[src/rtl/regfile_pkg.sv]
// Shared definitions for the register-file writeback path: data and index
// widths, register count, and the fixed requester slot assignment.
package regfile_pkg;

    localparam int XLEN       = 32;
    localparam int REG_ADDR_W = 5;
    localparam int NUM_REGS   = 32;

    // Requester slots on the writeback arbiter
    localparam int REQ_ALU = 0;
    localparam int REQ_LSU = 1;
    localparam int REQ_MDU = 2;

endpackage : regfile_pkg

[src/rtl/rr_arbiter.sv]
// Round-robin arbiter: scans req starting at ptr, wrapping modulo NUM_REQ,
// and grants the first asserted request. Purely combinational.
module rr_arbiter #(
    parameter int NUM_REQ = 3,
    parameter int IDX_W   = (NUM_REQ > 1) ? $clog2(NUM_REQ) : 1
) (
    input  logic [NUM_REQ-1:0] req,
    input  logic [IDX_W-1:0]   ptr,
    output logic [NUM_REQ-1:0] gnt,
    output logic [IDX_W-1:0]   gnt_idx
);

    logic             found;
    logic [IDX_W-1:0] idx;

    // Pick the first valid requester at or after the pointer
    always_comb begin
        // NOTE: every output of a combinational block gets a default first, otherwise paths that skip an assignment infer latches.
        gnt     = '0;
        gnt_idx = '0;
        found   = 1'b0;
        idx     = '0;
        for (int k = 0; k < NUM_REQ; k++) begin
            idx = IDX_W'((int'(ptr) + k) % NUM_REQ);
            if (!found && req[idx]) begin
                gnt[idx] = 1'b1;
                gnt_idx  = idx;
                found    = 1'b1;
            end
        end
    end

endmodule : rr_arbiter

[src/rtl/regfile_wb_arbiter.sv]
// Writeback arbiter for the single register-file write port.
// Round-robin grants across NUM_REQ sources, one registered output stage that
// drives the regfile isWrite/rd/writeData inputs directly.
// Optional feature macro: WB_SCOREBOARD_EN adds a pending-write busy register
// and a combinational hazard output for the issue stage.
module regfile_wb_arbiter
    import regfile_pkg::*;
#(
    parameter int NUM_REQ = 3
) (
    input  logic                         clk,
    input  logic                         rst_n,
    input  logic [NUM_REQ-1:0]           req_valid,
    input  logic [NUM_REQ*REG_ADDR_W-1:0] req_rd,
    input  logic [NUM_REQ*XLEN-1:0]      req_data,
    output logic [NUM_REQ-1:0]           req_ready,
    output logic                         rf_isWrite,
    output logic [REG_ADDR_W-1:0]        rf_rd,
    output logic [XLEN-1:0]              rf_writeData,
    input  logic                         alloc_valid,
    input  logic [REG_ADDR_W-1:0]        alloc_rd,
    input  logic [REG_ADDR_W-1:0]        chk_rs1,
    input  logic [REG_ADDR_W-1:0]        chk_rs2,
    output logic                         hazard
);

    localparam int               IDX_W    = (NUM_REQ > 1) ? $clog2(NUM_REQ) : 1;
    localparam logic [IDX_W-1:0] LAST_IDX = IDX_W'(NUM_REQ - 1);

    logic [IDX_W-1:0]      ptr;
    logic [NUM_REQ-1:0]    gnt;
    logic [IDX_W-1:0]      gnt_idx;
    logic                  gnt_any;
    logic [REG_ADDR_W-1:0] win_rd;
    logic [XLEN-1:0]       win_data;

    rr_arbiter #(
        .NUM_REQ (NUM_REQ),
        .IDX_W   (IDX_W)
    ) u_rr_arbiter (
        .req     (req_valid),
        .ptr     (ptr),
        .gnt     (gnt),
        .gnt_idx (gnt_idx)
    );

    // The write port never stalls, so the grant is the ready
    assign req_ready = gnt;
    assign gnt_any   = |gnt;

    // Select the winner's destination and data from the packed request buses
    always_comb begin
        win_rd   = '0;
        win_data = '0;
        for (int i = 0; i < NUM_REQ; i++) begin
            if (gnt[i]) begin
                win_rd   = req_rd[i*REG_ADDR_W +: REG_ADDR_W];
                win_data = req_data[i*XLEN +: XLEN];
            end
        end
    end

    // Advance the round-robin pointer past the winner; hold when idle
    always_ff @(posedge clk or negedge rst_n) begin
        // NOTE: sequential state uses non-blocking assignments so every flop samples pre-edge values, independent of block order.
        if (!rst_n) begin
            ptr <= '0;
        end else if (gnt_any) begin
            ptr <= (gnt_idx == LAST_IDX) ? '0 : gnt_idx + 1'b1;
        end
    end

    // Output stage: capture the winner, write only for a nonzero destination
    always_ff @(posedge clk or negedge rst_n) begin
        if (!rst_n) begin
            rf_isWrite   <= 1'b0;
            rf_rd        <= '0;
            rf_writeData <= '0;
        end else if (gnt_any) begin
            rf_isWrite   <= (win_rd != '0);
            rf_rd        <= win_rd;
            rf_writeData <= win_data;
        end else begin
            rf_isWrite   <= 1'b0;
        end
    end

`ifdef WB_SCOREBOARD_EN
    logic [NUM_REGS-1:0] busy;
    logic [NUM_REGS-1:0] busy_nxt;

    // Clear on retirement first, then set on allocation so a new producer wins
    always_comb begin
        busy_nxt = busy;
        if (rf_isWrite) begin
            busy_nxt[rf_rd] = 1'b0;
        end
        if (alloc_valid && (alloc_rd != '0)) begin
            busy_nxt[alloc_rd] = 1'b1;
        end
    end

    // Pending-write scoreboard register
    always_ff @(posedge clk or negedge rst_n) begin
        // NOTE: busy is control state read every cycle, so unlike a data array it must come out of reset cleared.
        if (!rst_n) begin
            busy <= '0;
        end else begin
            busy <= busy_nxt;
        end
    end

    // A register being written this cycle is bypassed by the regfile, so it is not a hazard
    assign hazard = ((chk_rs1 != '0) && busy[chk_rs1] && !(rf_isWrite && (rf_rd == chk_rs1)))
                 || ((chk_rs2 != '0) && busy[chk_rs2] && !(rf_isWrite && (rf_rd == chk_rs2)));
`else
    logic unused_sb;

    assign unused_sb = &{1'b0, alloc_valid, alloc_rd, chk_rs1, chk_rs2};
    assign hazard    = 1'b0;
`endif

endmodule : regfile_wb_arbiter

[config.mk]
export PLATFORM = asap7
export DESIGN_NAME = regfile_wb_arbiter
export DESIGN_NICKNAME = d
export VERILOG_FILES = /design/src/rtl/regfile_pkg.sv /design/src/rtl/rr_arbiter.sv /design/src/rtl/regfile_wb_arbiter.sv
export SDC_FILE = /design/constraint.sdc
export NUM_CORES = 1
export LEC_CHECK = 0
export ABC_AREA = 1
export BUFFER_PORTS_ARGS = -buffer_cell BUFx2_ASAP7_75t_R
export CAP_MARGIN = 30
export CORE_ASPECT_RATIO = 0.8
export CORE_MARGIN = 3
export CORE_UTILIZATION = 43
export CORNER = BC
export CTS_BUF_LIST = BUFx4_ASAP7_75t_R BUFx8_ASAP7_75t_R
export CTS_CLUSTER_SIZE = 16
export DETAILED_ROUTE_END_ITERATION = 12
export PLACE_DENSITY = 0.87
export SETUP_SLACK_MARGIN = 2.0
export SYNTH_ARGS = -nofsm -noshare
export SYNTH_HDL_FRONTEND = slang
export SYNTH_SLANG_ARGS = --single-unit
[constraint.sdc]
# times in ps, capacitances in fF
create_clock -name clk -period 240 [get_ports clk]
set_input_delay 60 -clock clk [delete_from_list [all_inputs] [get_ports clk]]
set_output_delay 60 -clock clk [all_outputs]
set_load 1 [all_outputs]
[asap7_excerpts/config.mk]
# Some lines of asap7/config.mk
# The design's config.mk overrides what is set with ?=.
export DONT_USE_CELLS          = *x1p*_ASAP7* *xp*_ASAP7*
export DONT_USE_CELLS          += SDF* ICG*
export MIN_ROUTING_LAYER       ?= M2
export MIN_CLK_ROUTING_LAYER   ?= M4
export MAX_ROUTING_LAYER       ?= M7
[asap7_excerpts/tech.lef]
# Some lines of asap7/lef/asap7_tech_1x_201209.lef
LAYER M2
  TYPE ROUTING ;
  DIRECTION HORIZONTAL ;
  WIDTH 0.018 ;
  PITCH 0.045 0.036 ;
END M2
LAYER M3
  TYPE ROUTING ;
  DIRECTION VERTICAL ;
  PITCH 0.036 ;
  WIDTH 0.018 ;
END M3
LAYER M4
  TYPE ROUTING ;
  DIRECTION HORIZONTAL ;
  PITCH 0.048 ;
  WIDTH 0.024 ;
END M4
LAYER M5
  TYPE ROUTING ;
  DIRECTION VERTICAL ;
  PITCH 0.048 ;
  WIDTH 0.024 ;
END M5
LAYER M6
  TYPE ROUTING ;
  DIRECTION HORIZONTAL ;
  PITCH 0.064 ;
  WIDTH 0.032 ;
END M6
LAYER M7
  TYPE ROUTING ;
  DIRECTION VERTICAL ;
  PITCH 0.064 ;
  WIDTH 0.032 ;
  TYPE ROUTING ;
  DIRECTION VERTICAL ;
END M7
# Some lines of asap7/lef/asap7sc7p5t_28_R_1x_220121a.lef
SITE asap7sc7p5t
  CLASS CORE ;
  SIZE 0.054 BY 0.270 ;
END asap7sc7p5t
[asap7_excerpts/setRC.tcl]
# Some lines of asap7/setRC.tcl
# kohm/um and fF/um, for estimates until the routed wires are extracted.
set_layer_rc -layer M2 -resistance 4.62311E-02 -capacitance 1.84542E-01
set_layer_rc -layer M3 -resistance 3.63251E-02 -capacitance 1.53955E-01
set_layer_rc -layer M4 -resistance 2.03083E-02 -capacitance 1.89434E-01
set_layer_rc -layer M5 -resistance 1.93005E-02 -capacitance 1.71593E-01
set_layer_rc -layer M6 -resistance 1.18619E-02 -capacitance 1.76146E-01
set_layer_rc -layer M7 -resistance 1.25311E-02 -capacitance 1.47030E-01
set_wire_rc -signal -resistance 3.23151E-02 -capacitance 1.73323E-01
set_wire_rc -clock -resistance 5.13971E-02 -capacitance 1.44549E-01
[asap7_excerpts/cells.lib]
/* Excerpt of the cell library that the flow read, with its values unchanged. Cells: for some kinds
   of gate, the type with the most total area after synthesis of run 1. Some cells of the worst
   setup path after layout of run 1 are included. Delay tables are given for some arcs of that path,
   cut to the rows and columns near its slews and loads. Units and nominal conditions, the same in
   each file, are given once. Other cells, attributes and tables are omitted. */
/* asap7/lib/NLDM/asap7sc7p5t_INVBUF_RVT_FF_nldm_220122.lib.gz */
library (asap7sc7p5t_INVBUF_RVT_FF_nldm_211120) {
  delay_model : table_lookup;
  capacitive_load_unit (1,ff);
  leakage_power_unit : "1pW";
  time_unit : "1ps";
  voltage_unit : "1V";
  nom_temperature : 0;
  nom_voltage : 0.77;
  operating_conditions (PVT_0P77V_0C) {
    process : 1;
    temperature : 0;
    voltage : 0.77;
  }
  lu_table_template (delay_template_7x7_x1) {
    variable_1 : input_net_transition;
    variable_2 : total_output_net_capacitance;
  }
  cell (BUFx6f_ASAP7_75t_R) {
    area : 0.1458;
    pin (Y) {
      direction : output;
      function : "A";
      timing () {
        related_pin : "A";
        timing_sense : positive_unate;
        timing_type : combinational;
        cell_rise (delay_template_7x7_x1) {
          index_1 ("5, 10, 20");
          index_2 ("2.88, 5.76, 11.52");
          values ( \
            "11.1796, 12.8783, 15.8158", \
            "12.7552, 14.4453, 17.3573", \
            "15.2904, 17.0001, 19.9247" \
          );
        }
      }
    }
    pin (A) {
      direction : input;
      capacitance : 1.33316;
      rise_capacitance : 1.33316;
      fall_capacitance : 1.32962;
    }
  }
  cell (INVx1_ASAP7_75t_R) {
    area : 0.04374;
    leakage_power () {
      value : 32.6162;
    }
    pin (Y) {
      direction : output;
      function : "!A";
      timing () {
        related_pin : "A";
        timing_sense : negative_unate;
        timing_type : combinational;
        cell_rise (delay_template_7x7_x1) {
          index_1 ("10, 20");
          index_2 ("0.72, 1.44");
          values ( \
            "6.61307, 8.77241", \
            "8.68634, 11.5546" \
          );
        }
      }
    }
    pin (A) {
      direction : input;
      capacitance : 0.683716;
      rise_capacitance : 0.683678;
      fall_capacitance : 0.683716;
    }
  }
}
/* asap7/lib/NLDM/asap7sc7p5t_OA_RVT_FF_nldm_211120.lib.gz */
library (asap7sc7p5t_OA_RVT_FF_nldm_211120) {
  cell (OAI21x1_ASAP7_75t_R) {
    area : 0.11664;
    leakage_power () {
      value : 91.5746;
    }
    pin (Y) {
      direction : output;
      function : "(!A1 * !A2) + (!B)";
    }
    pin (A1) {
      direction : input;
      capacitance : 1.23921;
      rise_capacitance : 1.23921;
      fall_capacitance : 1.22492;
    }
    pin (A2) {
      direction : input;
      capacitance : 1.07892;
      rise_capacitance : 1.07761;
      fall_capacitance : 1.07892;
    }
    pin (B) {
      direction : input;
      capacitance : 1.37889;
      rise_capacitance : 1.37827;
      fall_capacitance : 1.37889;
    }
  }
}
/* asap7/lib/NLDM/asap7sc7p5t_SIMPLE_RVT_FF_nldm_211120.lib.gz */
library (asap7sc7p5t_SIMPLE_RVT_FF_nldm_250407) {
  lu_table_template (delay_template_7x7) {
    variable_1 : input_net_transition;
    variable_2 : total_output_net_capacitance;
  }
  cell (AND2x2_ASAP7_75t_R) {
    area : 0.08748;
    cell_leakage_power : 91.3895;
    leakage_power () {
      value : 91.3895;
    }
    pin (Y) {
      direction : output;
      function : "(A * B)";
    }
    pin (A) {
      direction : input;
      capacitance : 0.565527;
      rise_capacitance : 0.565527;
      fall_capacitance : 0.554236;
    }
    pin (B) {
      direction : input;
      capacitance : 0.577011;
      rise_capacitance : 0.576139;
      fall_capacitance : 0.577011;
    }
  }
  cell (NAND2x1_ASAP7_75t_R) {
    area : 0.08748;
    pin (Y) {
      direction : output;
      function : "(!A) + (!B)";
      timing () {
        related_pin : "A";
        timing_sense : negative_unate;
        timing_type : combinational;
        cell_rise (delay_template_7x7) {
          index_1 ("5, 10");
          index_2 ("0.72, 1.44");
          values ( \
            "7.75494, 9.7572", \
            "9.39398, 11.4082" \
          );
        }
      }
    }
    pin (A) {
      direction : input;
      capacitance : 1.07898;
      rise_capacitance : 1.07898;
      fall_capacitance : 1.04531;
    }
    pin (B) {
      direction : input;
      capacitance : 1.08055;
      rise_capacitance : 1.07894;
      fall_capacitance : 1.08055;
    }
  }
  cell (OR2x6_ASAP7_75t_R) {
    area : 0.17496;
    pin (Y) {
      direction : output;
      function : "(A) + (B)";
      timing () {
        related_pin : "B";
        timing_sense : positive_unate;
        timing_type : combinational;
        cell_rise (delay_template_7x7) {
          index_1 ("10, 20, 40");
          index_2 ("2.88, 5.76, 11.52");
          values ( \
            "16.9818, 18.8689, 22.046", \
            "20.0821, 21.959, 25.1245", \
            "24.8918, 26.8262, 30.0229" \
          );
        }
      }
    }
    pin (A) {
      direction : input;
      capacitance : 1.11296;
      rise_capacitance : 1.11296;
      fall_capacitance : 1.11205;
    }
    pin (B) {
      direction : input;
      capacitance : 1.10821;
      rise_capacitance : 1.08337;
      fall_capacitance : 1.10821;
    }
  }
  cell (OR4x1_ASAP7_75t_R) {
    area : 0.10206;
    cell_leakage_power : 68.2901;
    leakage_power () {
      value : 68.2901;
    }
    pin (Y) {
      direction : output;
      function : "(A) + (B) + (C) + (D)";
    }
    pin (A) {
      direction : input;
      capacitance : 0.65693;
      rise_capacitance : 0.65693;
      fall_capacitance : 0.65538;
    }
    pin (B) {
      direction : input;
      capacitance : 0.613645;
      rise_capacitance : 0.602144;
      fall_capacitance : 0.613645;
    }
    pin (C) {
      direction : input;
      capacitance : 0.612334;
      rise_capacitance : 0.599666;
      fall_capacitance : 0.612334;
    }
    pin (D) {
      direction : input;
      capacitance : 0.630443;
      rise_capacitance : 0.61667;
      fall_capacitance : 0.630443;
    }
  }
}
/* asap7/lib/NLDM/asap7sc7p5t_SEQ_RVT_FF_nldm_220123.lib */
library (asap7sc7p5t_SEQ_RVT_FF_nldm_220123) {
  lu_table_template (delay_template_7x7) {
    variable_1 : input_net_transition;
    variable_2 : total_output_net_capacitance;
  }
  cell (DFFASRHQNx1_ASAP7_75t_R) {
    area : 0.37908;
    leakage_power () {
      value : 190.671;
    }
    pin (QN) {
      direction : output;
      function : "IQN";
      timing () {
        related_pin : "CLK";
        timing_sense : non_unate;
        timing_type : rising_edge;
        cell_fall (delay_template_7x7) {
          index_1 ("5, 10, 20, 40");
          index_2 ("0.72, 1.44");
          values ( \
            "36.5224, 40.4407", \
            "38.0546, 41.9779", \
            "40.8568, 44.7739", \
            "45.0069, 48.9207" \
          );
        }
      }
    }
    pin (CLK) {
      direction : input;
      capacitance : 0.503152;
      rise_capacitance : 0.503152;
      fall_capacitance : 0.502958;
    }
    pin (D) {
      direction : input;
      capacitance : 0.623429;
      rise_capacitance : 0.623429;
      fall_capacitance : 0.620511;
    }
    pin (RESETN) {
      direction : input;
      capacitance : 0.802909;
      rise_capacitance : 0.802909;
      fall_capacitance : 0.800303;
    }
    pin (SETN) {
      direction : input;
      capacitance : 1.16446;
      rise_capacitance : 1.16211;
      fall_capacitance : 1.16446;
    }
    ff (IQN,IQNN) {
      clear : "!SETN";
      clocked_on : "CLK";
      next_state : "!D";
      preset : "!RESETN";
    }
  }
}
; The excerpt's cells in the synthesized netlist of run 1
[synth_cell_usage]
columns = cell, count, area_um2
row1 = DFFASRHQNx1, 40, 15.163
row2 = AND2x2, 129, 11.285
row3 = OR4x1, 32, 3.266
row4 = INVx1, 48, 2.100
row5 = OAI21x1, 17, 1.983
row6 = NAND2x1, 7, 0.612
row7 = BUFx6f, 4, 0.583
row8 = OR2x6, 1, 0.175
row9 = other types (18), 47, 4.972
row10 = total, 325, 40.139

; Cell delays on the worst setup path of the routed design of run 1
; Extracted parasitics: loads include the wires, and delays are computed at the effective capacitance, not at the whole load.
[layout_launch]
path_kind = register to output
launch_clk_at_ps = 41.1
[layout_arcs]
columns = cell, pins, edge_in_out, input_wire_delay_ps, in_slew_ps, fanout, load_fF, arc_delay_ps
row1 = DFFASRHQNx1, CLK -> QN, rise -> fall, 0.0, 18.1, 1, 1.39, 43.9
row2 = BUFx6f, A -> Y, fall -> fall, 0.1, 18.7, 5, 9.75, 18.9
row3 = XOR2x1, B -> Y, fall -> fall, 0.4, 13.2, 3, 2.94, 21.9
row4 = INVx1, A -> Y, fall -> rise, 0.3, 19.0, 1, 1.16, 10.1
row5 = NAND2x1, B -> Y, rise -> fall, 0.1, 12.1, 1, 1.11, 7.5
row6 = NAND2x1, A -> Y, fall -> rise, 0.1, 9.3, 1, 1.33, 10.8
row7 = NAND2x1, B -> Y, rise -> fall, 0.1, 13.3, 2, 2.40, 10.8
row8 = OAI21x1, A2 -> Y, fall -> rise, 0.2, 15.1, 2, 1.85, 12.9
row9 = OR2x6, B -> Y, rise -> rise, 0.1, 17.3, 2, 2.25, 18.8
row10 = BUFx6f, A -> Y, rise -> rise, 0.2, 7.0, 1, 2.25, 11.3
[layout_path_end]
t_arrival_ps = 210.0
t_required_ps = 180.0
setup_slack_ps = -30.0

==> results of run 1 <==
logic make-up after synthesis:
kind of cell	after synthesis
buffers and inverters	66
flip-flops	40
other	2
AO/OA/AOI/OAI	25
AND/OR/NAND/NOR	191
XOR/XNOR	1
stage by stage:
| step | cell area [um^2] | util [%] | worst slack [ps] |
|---|---|---|---|
| 6_report | 59.3 | 65.9 | -30.0 |
| 3_5_place_dp | 55.6 | 61.8 | -0.718 |
| 4_1_cts | 57.9 | 64.3 | -31.0 |
| 5_1_grt | 59.3 | 65.9 | -39.1 |
| 3_3_place_gp | 55.6 | 61.8 | 1.85 |
| 2_1_floorplan | 42.2 | - | -16.2 |
per-layer routing:
metal / global-route usage, % / wire, um / up-vias
M1: - / - / 1409
M2: 12.0 / 430 / 1838
M3: 10.8 / 544 / 294
M4: 5.49 / 261 / 84
M5: 4.36 / 165 / 0
M6: 0 / 0 / 0
M7: 0 / 0 / -
power breakdown:
part / switching (mW) / internal (mW)
combinational: 0.638 / 0.836
sequential: 0.0366 / 0.441
clock: 0.0787 / 0.0613
sequential cells by signal (all words and copies together), names as in the netlist:
register      count
rf_writeData     32
rf_isWrite        1
rf_rd             5
ptr               2
timing repair:
item                                    in CTS  in global routing
hold endpoints to repair                     0                  0
gates resized for setup                     19                 21
endpoints found under the setup margin       4                 37
setup buffers                                8                  5
pin swaps                                    9                 17
cloned                                       2                  3
path summary, 6_finish.rpt:
kind                            from                to  slack, ps  depth (start not counted)
max                           ptr[1]      req_ready[1]        -30                          9
min                        req_rd[3]          rf_rd[3]         42                          4
max reg2reg                   ptr[1]        rf_isWrite        -10                         14
min reg2reg                 rf_rd[1]          rf_rd[1]         48                          2
max in group asynchronous      rst_n            ptr[0]        171                          1
min in group asynchronous      rst_n  rf_writeData[18]         43                          1
worst max-delay path: cells and delay by family (launching register included):
family                    cells  cell delay, ps
xor gates and xnor gates      1              22
and+or+nand+nor               4              48
buffers and inverters         3              40
DFF                           1              44
AOI/OAI and AO/OA             1              13
synth_stat cells:
cell,number,area [um^2]
AND2x2,129,11.3
AND3x1,1,0.0875
AND5x1,3,0.350
AO21x1,6,0.525
AO31x2,1,0.233
BUFx12f,1,0.262
BUFx2,8,0.583
BUFx3,2,0.175
BUFx4f,1,0.117
BUFx6f,4,0.583
DFFASRHQNx1,40,15.2
INVx1,48,2.10
INVx2,1,0.0583
INVx3,1,0.0729
NAND2x1,7,0.612
NAND2x2,1,0.146
NAND3x1,7,1.12
NOR2x1,9,0.787
OA21x2,1,0.102
OAI21x1,17,1.98
OR2x2,1,0.0875
OR2x6,1,0.175
OR4x1,32,3.27
TIEHIx1,1,0.0437
TIELOx1,1,0.0437
XOR2x1,1,0.175
area by class of cell:
type                       instances  area, um^2
multi-input combinational        217        21.6
tap                               62        1.81
clock buffer                       6       0.612
inverter                          50        2.30
clock inverter                     1      0.0583
tie                               41        1.79
fill                             489        30.7
sequential                        40        15.2
timing repair buffer             190        16.0
cell usage in the layout (no fill, tap or decap), drive strengths merged, types with 3 or more instances in the layout:
cell,count
BUF,196
AND2,129
INV,51
DFFASRHQN,40
TIEHI,40
OR4,32
OAI21,17
NOR2,9
NAND2,8
NAND3,7
AO21,6
AND5,3
==> flow_metrics.py, run 1 <==
metrics = {
    "status": {
        "status": "complete, but fails checks",
        "violations": "setup timing",
    },
    "sta": {
        "finalClockSkew_ps": 2.34,
        "slew_headroom_pct": 57.9,
        "tightest_slew_ps": 135,
        "period_minus_slack_ps": 270,
        "final.period_utilization_pct": 113,
        "finalSetupTns_ps": -211,
        "drv_slew": 0,
        "rsz0062_at_grt": "true",
        "setup_ws_ps": -30.0,
        "finalHoldViolCount": 0,
        "clock.fmax_ghz": 3.70,
        "holdWs_ps": 42.0,
        "setup_viol": 31,
    },
    "die": {
        "die_area_um2": 246,
        "initial_core_util_pct": 44.6,
        "row_count": 31,
        "fp.dieW_um": 16.8,
        "ioPinCount": 174,
        "core_area_um2": 89.9,
        "die_h_um": 14.6,
    },
    "flow_run": {
        "drv_cap": 0,
    },
    "synthesis": {
        "avgSynthCellArea_um2": 0.124,
        "synthXorXnorAreaFrac_pct": 0.436,
        "synth-seq-cells": 40,
        "synthAdderAreaFrac_pct": 0,
        "syn-cell-area_um2": 40.1,
        "syn_inst": 325,
        "synth_comb_area_leader": "simple AND/OR/NAND/NOR gates",
        "synth_compound_area_share_pct": 7.08,
        "synthDistinctLibCells": 26,
        "synth-simple-area-share_pct": 44.6,
        "ys_seq_area_share_pct": 37.8,
        "yosysWarnings": 1,
    },
    "setup_path": {
        "critical_path_peak_fanout": 5,
        "critPathKind": "flop to output port",
        "cp_common_cell": "NAND2x1",
        "setup.worst_path.start_class": "flop",
        "end_kind": "output port",
        "worst-endpoint-arrival_ps": 210,
        "cp_cell_sequence": "BUFx6f -> XOR2x1 -> INVx1 -> NAND2x1 -> NAND2x1 -> NAND2x1 -> OAI21x1 -> OR2x6 -> BUFx6f",
        "required_ps": 180,
        "worst_path_largest_cell_delay_ps": 44,
        "crit_path_top_delay_cell": "DFFASRHQNx1",
    },
    "finish": {
        "final_layout_size_suffix_gt1_share_pct": 61.5,
        "finalNetCount": 677,
        "fin_cells": 607,
        "n_antenna_cell": 0,
        "syn2layout_area_growth_pct": 47.7,
    },
    "power": {
        "pwr_density_cell_nw_per_um2": 35300,
        "power_mw": 2.09,
        "vdd_drop_max_uv": 12800,
        "p_leak_nw": 38.2,
    },
    "drt": {
        "wl_per_cell_um": 2.31,
        "first_iter_violations": 75,
        "vias_per_cell": 5.97,
        "drt-total-wl_mm": 1.40,
        "dr_total_vias": 3625,
        "route.detailed.drc": 0,
        "ant_nets": 0,
        "dr.pass1.iters": 4,
    },
    "grt": {
        "grt_overflow": 0,
        "grt_pass1_vias": 3637,
        "grt_pass1_wl_mm": 2.00,
        "grt_max_degree": 41,
        "track_usage_pct": 6.52,
    },
    "clock_tree": {
        "htree_levels": 2,
        "cts_buffers": 5,
        "clock_latency_ps": 41,
        "path_clk_slew_ps": 18,
        "cts_tree": "built",
        "clock-sinks": 40,
        "cts-hold-fix-buffers": 0,
        "cts.path.max_buffers": 2,
        "cts-root-buf": "BUFx4",
    },
    "min_path": {
        "hold_class": "input pin to flop",
    },
    "placed_design": {
        "dp_hpwl_mm": 1.16,
        "io_buffers": 156,
        "routabilityCongestion": 0.531,
        "placedCellCount": 585,
    },
}
No activity file was read; power rests on OpenSTA's default activity.
==> inputs of run 2 (changes only) <==
--- a/config.mk
+++ b/config.mk
@@ -5,12 +5,10 @@
 export SDC_FILE = /design/constraint.sdc
 export NUM_CORES = 1
 export LEC_CHECK = 0
-export ABC_AREA = 1
 export BUFFER_PORTS_ARGS = -buffer_cell BUFx2_ASAP7_75t_R
 export CAP_MARGIN = 30
 export CORE_ASPECT_RATIO = 0.8
-export CORE_MARGIN = 3
-export CORE_UTILIZATION = 43
+export CORE_UTILIZATION = 41
 export CORNER = BC
 export CTS_BUF_LIST = BUFx4_ASAP7_75t_R BUFx8_ASAP7_75t_R
 export CTS_CLUSTER_SIZE = 16
==> run 2 against run 1 <==
Net effect: maximum frequency up 19%; register-to-register slack better by 38 ps; combinational power shrank 79%; routed wire length shrank 37%; area after synthesis down 17%; the run now ends clean; clock skew decreased by 0.34 ps; critical path depth decreased by 6.
==> flow_metrics.py, run 2 <==
metrics = {
    "setup_path": {
        "crit_path_top_delay_cell": "DFFASRHQNx1",
        "endpoint": "req_ready[0]",
        "critPathKind": "flop to output port",
        "required_ps": 180,
        "reg2regPathDepth": 6,
        "worst_path_largest_cell_delay_ps": 55,
        "rrSetupSlack_ps": 27,
        "critPathTopFamily": "flip-flops",
        "cp_cell_sequence": "OR3x1 -> OA211x2 -> BUFx2",
        "path_depth": 3,
        "worst-endpoint-arrival_ps": 166,
        "r2r-start": "ptr[1]",
        "rr_endpoint": "rf_writeData[28]",
        "end_kind": "output port",
        "critical_path_peak_fanout": 4,
        "worst-path-buf-inv": 1,
        "crit_start": "ptr[1]",
        "setup.worst_path.start_class": "flop",
    },
    "synthesis": {
        "yosys-top-cells-area": "DFFASRHQNx1 (46%), AO222x2 (19%), OA21x2 (10%), NAND2x1 (8.7%), INVx1 (5.4%)",
        "syn_inst": 225,
        "yosys.area.top_type_share_pct": 45.7,
        "ys_seq_area_share_pct": 45.7,
        "avgSynthCellArea_um2": 0.148,
        "syn-cell-area_um2": 33.2,
        "synthDistinctLibCells": 21,
        "yosysWarnings": 1,
        "yosysMostFrequentCell": "INVx1",
        "yosys.area.top_type": "DFFASRHQNx1",
        "ys_dominant_reg_cell": "DFFASRHQNx1",
        "async_flop_share_pct": 100,
        "netlist_top_cells_count": "INVx1 (41), DFFASRHQNx1 (40), AO222x2 (37)",
        "synth-seq-cells": 40,
    },
    "clock_tree": {
        "path_clk_slew_ps": 17,
        "cts_buffers": 5,
        "cts-hold-fix-buffers": 0,
        "cts-root-buf": "BUFx4",
        "post_cts_resized": 0,
        "cts.path.max_buffers": 2,
        "clock-sinks": 40,
        "postCtsSetupBuffers": 4,
        "cts_tree": "built",
        "htree_levels": 2,
        "clock_latency_ps": 41,
    },
    "drt": {
        "dr.pass1.iters": 3,
        "ant_nets": 0,
        "wl_m2_um": 314,
        "vias_per_cell": 6.36,
        "wl_per_cell_um": 1.85,
        "drt-total-wl_um": 890,
        "dr_total_vias": 3055,
        "m4WireLength_um": 139,
        "dr_wl_m3_um": 377,
        "route.detailed.drc": 0,
        "first_iter_violations": 70,
    },
    "die": {
        "fp.dieW_um": 12.1,
        "ioPinCount": 174,
        "core_area_um2": 78.2,
        "die_h_um": 10.0,
        "die_area_um2": 121,
        "initial_core_util_pct": 42.4,
        "row_count": 29,
    },
    "power": {
        "vdd_drop_max_uv": 4330,
        "pwr_density_cell_nw_per_um2": 15400,
        "power_uw": 750,
        "p_leak_nw": 22.7,
    },
    "grt": {
        "grt_max_degree": 41,
        "grt_pass1_vias": 2988,
        "track_usage_pct": 8.92,
        "grt_pass1_wl_mm": 1.41,
        "grt_overflow": 0,
    },
    "sta": {
        "finalHoldViolCount": 0,
        "setup_viol": 0,
        "clock.fmax_ghz": 4.42,
        "rsz0062_at_grt": "false",
        "final.period_utilization_pct": 94.3,
        "tightest_slew_ps": 135,
        "drv_slew": 0,
        "finalClockSkew_ps": 2.00,
        "period_minus_slack_ps": 226,
        "finalSetupTns_ps": 0,
        "slew_headroom_pct": 57.9,
    },
    "finish": {
        "multi_input_area_um2": 14.4,
        "largest_reg_flops": 32,
        "finalNetCount": 553,
        "layout_commonest_cell": "BUFx2",
        "final_layout_size_suffix_gt1_share_pct": 59.7,
        "syn2layout_area_growth_pct": 46.3,
        "area.sequential_um2": 15.2,
        "final_cell_mix": "BUFx2 (156), INVx1 (41), DFFASRHQNx1 (40), TIEHIx1 (40), AO222x2 (37)",
        "fill_cells": 421,
        "top_register": "rf_writeData",
        "n_antenna_cell": 0,
        "largestRegisters": "rf_writeData: 32 flops, rf_rd: 5 flops, ptr: 2 flops",
        "fin_cells": 480,
    },
    "placed_design": {
        "routabilityCongestion": 0.533,
        "io_buffers": 156,
        "placedCellCount": 468,
        "dp_hpwl_um": 701,
    },
    "flow_run": {
        "drv_cap": 0,
    },
    "status": {
        "status": "complete, no violations",
    },
    "min_path": {
        "hold_class": "input pin to flop",
    },
}
==> run 2: worst reg2reg max path, delay by kind of cell, from the launching register on <==
kind	cells	stage delay (ps)
buf+inv	2	44
simple gates	1	26
flops	1	55
compound gates	3	84
==> run 2: final cells by class <==
class                      instances  share of cell area [%]
clock buffer                       6                    1.41
inverter                          43                    3.96
timing repair buffer             170                    26.3
tap                               58                    3.48
sequential                        40                    31.2
multi-input combinational        120                    29.7
tie                               41                    3.69
clock inverter                     2                   0.240
==> run 2: worst min-delay path by stage <==
stage                     startpoint                to  slack (ps)  cells past startpoint
floorplan                      rst_n            ptr[0]          43                      0
global placement    rf_writeData[21]  rf_writeData[21]          48                      2
detailed placement  rf_writeData[16]  rf_writeData[16]          48                      2
CTS                     req_valid[0]            ptr[0]          36                      2
global route            req_valid[0]            ptr[0]          36                      2
finish                  req_valid[0]            ptr[0]          37                      2
==> run 2: where the power goes <==
part | switching, mW | internal (mW) | total, mW
combinational | 0.125 | 0.177 | 0.302
sequential | 0.0304 | 0.266 | 0.296
clock | 0.0804 | 0.0713 | 0.152
==> run 2: kinds of logic (layout without fill, tap and decap cells) <==
group	after synthesis	after routing	synth area share (%)
flip-flops	40	40	45.7
other	2	41	0.264
AO/OA/AOI/OAI	81	81	33.2
AND/OR/NAND/NOR	39	39	10.3
buffers and inverters	63	221	10.6
==> run 2: metrics by stage <==
step,hold slack [ps],util [%],instance area [um^2],setup slack (ps)
detailed placement,47.9,60.6,47.4,8.54
global route,36.2,62.1,48.6,9.12
CTS,36.3,62.1,48.6,14.0
floorplan,43.1,-,34.9,32.5
finish,37.1,62.1,48.6,13.6
global placement,47.8,60.6,47.4,10.7
==> run 2: routing by layer <==
layer / up-vias / part of all wire [%] / global-route usage [%]
M7: - / 0 / 0
M6: 0 / 0 / 0
M5: 2 / 6.6 / 3.41
M4: 75 / 16 / 4.91
M3: 273 / 42 / 16.3
M2: 1543 / 35 / 19.3
M1: 1162 / - / -
==> inputs of run 3 (changes only) <==
--- a/config.mk
+++ b/config.mk
@@ -5,15 +5,15 @@
 export SDC_FILE = /design/constraint.sdc
 export NUM_CORES = 1
 export LEC_CHECK = 0
-export BUFFER_PORTS_ARGS = -buffer_cell BUFx2_ASAP7_75t_R
 export CAP_MARGIN = 30
 export CORE_ASPECT_RATIO = 0.8
-export CORE_UTILIZATION = 41
+export CORE_UTILIZATION = 58
 export CORNER = BC
 export CTS_BUF_LIST = BUFx4_ASAP7_75t_R BUFx8_ASAP7_75t_R
 export CTS_CLUSTER_SIZE = 16
 export DETAILED_ROUTE_END_ITERATION = 12
-export PLACE_DENSITY = 0.87
+export DONT_BUFFER_PORTS = 1
+export PLACE_DENSITY = 0.86
 export SETUP_SLACK_MARGIN = 2.0
 export SYNTH_ARGS = -nofsm -noshare
 export SYNTH_HDL_FRONTEND = slang
==> run 3 against run 2 <==
Net effect: sequential cell count is the same; routed wire length shrank 14%; clock skew up 0.62 ps; via count down 18%; final cell count shrank 34%; clock power is 5% lower; maximum frequency decreased by 5.2%; die area is 24% lower; critical path depth up 1; utilization grew 5.6 points; sequential power about the same; combinational power down 29%; critical endpoint unchanged.
==> flow_metrics.py, run 3 (synthesis results as in run 2) <==
metrics = {
    "grt": {
        "grt_pass1_wl_mm": 1.15,
        "grt.busiest_layer": "M2",
        "use_m3_pct": 16.8,
        "track_usage_pct": 10.0,
        "grt_pass1_vias": 2491,
        "grtUsagem2_pct": 19.1,
        "globalRoutem4Util_pct": 7.00,
        "grt_overflow": 0,
        "grt_max_degree": 41,
    },
    "setup_path": {
        "worst-path-buf-inv": 2,
        "cp_cell_sequence": "INVx3 -> OR3x1 -> OA211x2 -> BUFx6f",
        "worst_path_largest_cell_delay_ps": 50,
        "reg2regPathDepth": 7,
        "critPathKind": "flop to output port",
        "critPathTopFamily": "flip-flops",
        "worst-endpoint-arrival_ps": 179,
        "setup.worst_path.start_class": "flop",
        "end_kind": "output port",
        "path_depth": 4,
        "required_ps": 180,
        "rr_endpoint": "rf_writeData[18]",
        "crit_path_top_delay_cell": "DFFASRHQNx1",
        "r2r-start": "ptr[0]",
        "rrSetupSlack_ps": 31,
        "critical_path_peak_fanout": 9,
    },
    "finish": {
        "largest_reg_flops": 32,
        "area.sequential_um2": 15.2,
        "syn2layout_area_growth_pct": 11.3,
        "final_cell_mix": "INVx1 (41), DFFASRHQNx1 (40), TIEHIx1 (40), AO222x2 (37)",
        "largestRegisters": "rf_writeData: 32 flops, rf_rd: 5 flops, ptr: 2 flops",
        "n_antenna_cell": 0,
        "layout_commonest_cell": "INVx1",
        "multi_input_area_um2": 14.4,
        "finalNetCount": 398,
        "top_register": "rf_writeData",
        "final_layout_size_suffix_gt1_share_pct": 36.3,
        "fill_cells": 299,
    },
    "drt": {
        "ant_nets": 0,
        "drt-total-wl_um": 764,
        "dr_total_vias": 2504,
        "first_iter_violations": 79,
        "wl_per_cell_um": 2.43,
        "route.detailed.drc": 0,
        "dr.pass1.iters": 4,
        "vias_per_cell": 7.95,
    },
    "die": {
        "core_area_um2": 54.6,
        "die_h_um": 8.77,
        "ioPinCount": 174,
        "row_count": 24,
        "fp.dieW_um": 10.5,
        "initial_core_util_pct": 60.8,
        "die_area_um2": 91.7,
    },
    "sta": {
        "setup_viol": 0,
        "setup_ws_ps": 1.21,
        "final.period_utilization_pct": 99.5,
        "finalClockSkew_ps": 2.61,
        "slew_headroom_pct": 58.5,
        "tightest_slew_ps": 133,
        "holdWs_ps": 18.4,
        "finalHoldViolCount": 0,
        "rsz0062_at_grt": "true",
        "drv_slew": 0,
        "period_minus_slack_ps": 239,
        "clock.fmax_ghz": 4.19,
    },
    "min_path": {
        "hold_depth": 1,
        "hold_class": "input pin to flop",
        "whs_endpoint": "ptr[0]",
        "hold_path_startpoint": "req_valid[0]",
    },
    "placed_design": {
        "post-place-ws_ps": 33.6,
        "io_buffers": 0,
        "routabilityCongestion": 0.562,
        "dp_hpwl_um": 595,
    },
    "clock_tree": {
        "htree_levels": 2,
        "clock_latency_ps": 42,
        "cts_buffers": 5,
        "cts.path.max_buffers": 2,
        "cts_tree": "built",
        "cts-root-buf": "BUFx4",
        "path_clk_slew_ps": 19,
        "clock-sinks": 40,
    },
    "flow_run": {
        "drv_cap": 0,
    },
    "status": {
        "status": "complete, no violations",
    },
    "power": {
        "vdd_drop_max_uv": 4010,
        "p_leak_nw": 16.0,
        "pwr_density_cell_nw_per_um2": 17700,
    },
}
[run 3: changes by cell type in the layout (fill, tap and decap cells not counted), sizes merged]
cell  before  now
INV       45   46
BUF      176   20
[run 3: worst max-delay path by stage]
stage / startpoint / end
final: ptr[0] / req_ready[0]
after floorplan: req_valid[2] / req_ready[0]
after global placement: req_valid[2] / req_ready[0]
after CTS: ptr[0] / req_ready[0]
after global routing: ptr[0] / req_ready[0]
after detailed placement: req_valid[2] / rf_isWrite
[run 3: layout make-up]
| cell class | count | share of cell area [%] |
|---|---|---|
| clock buffer | 5 | 1.38 |
| clock inverter | 3 | 0.592 |
| multi-input combinational | 120 | 39.1 |
| tap | 48 | 3.79 |
| timing repair buffer | 15 | 4.10 |
| inverter | 43 | 5.21 |
| sequential | 40 | 41.0 |
| tie | 41 | 4.85 |
[run 3: what timing repair did]
item	4_1_cts	5_1_grt
hold buffers	1	0
setup buffers	3	2
pin swaps	1	2
endpoints found under the setup margin	3	2
hold endpoints to repair	40	0
gates cloned	1	0
gates resized for setup	6	0
[run 3: per-layer routing]
metal / vias to the layer above / routed length, um
M7: - / 0
M6: 0 / 0
M5: 0 / 98
M4: 106 / 146
M3: 300 / 304
M2: 1246 / 213
M1: 852 / -
[run 3: power by group]
part | total [mW] | switching [mW] | internal (mW) | leakage (nW)
Clock | 0.144 | 0.0880 | 0.0563 | 0.527
Sequential | 0.296 | 0.0307 | 0.266 | 4.67
Combinational | 0.213 | 0.101 | 0.112 | 10.8
Total | 0.654 | 0.220 | 0.433 | 16.0
[run 3: worst reg2reg max path: stages, from the launching register on]
cell and delay [ps]:
DFFASRHQNx1 51, BUFx3 19, AO22x1 18, OA21x2 21, BUFx3 18, BUFx3 23
AO222x2 38, OA21x2 17
[run 3: through the flow]
step	utilization, %	instance area [um^2]	power, mW	TNS, ps	instances
floorplan	-	34.9	0.485	0	264
global placement	65.0	35.5	0.496	0	300
detailed placement	65.0	35.5	0.500	0	300
CTS	67.4	36.8	0.654	0	313
global route	67.7	37.0	0.675	-2.65	315
finish	67.7	37.0	0.654	0	315
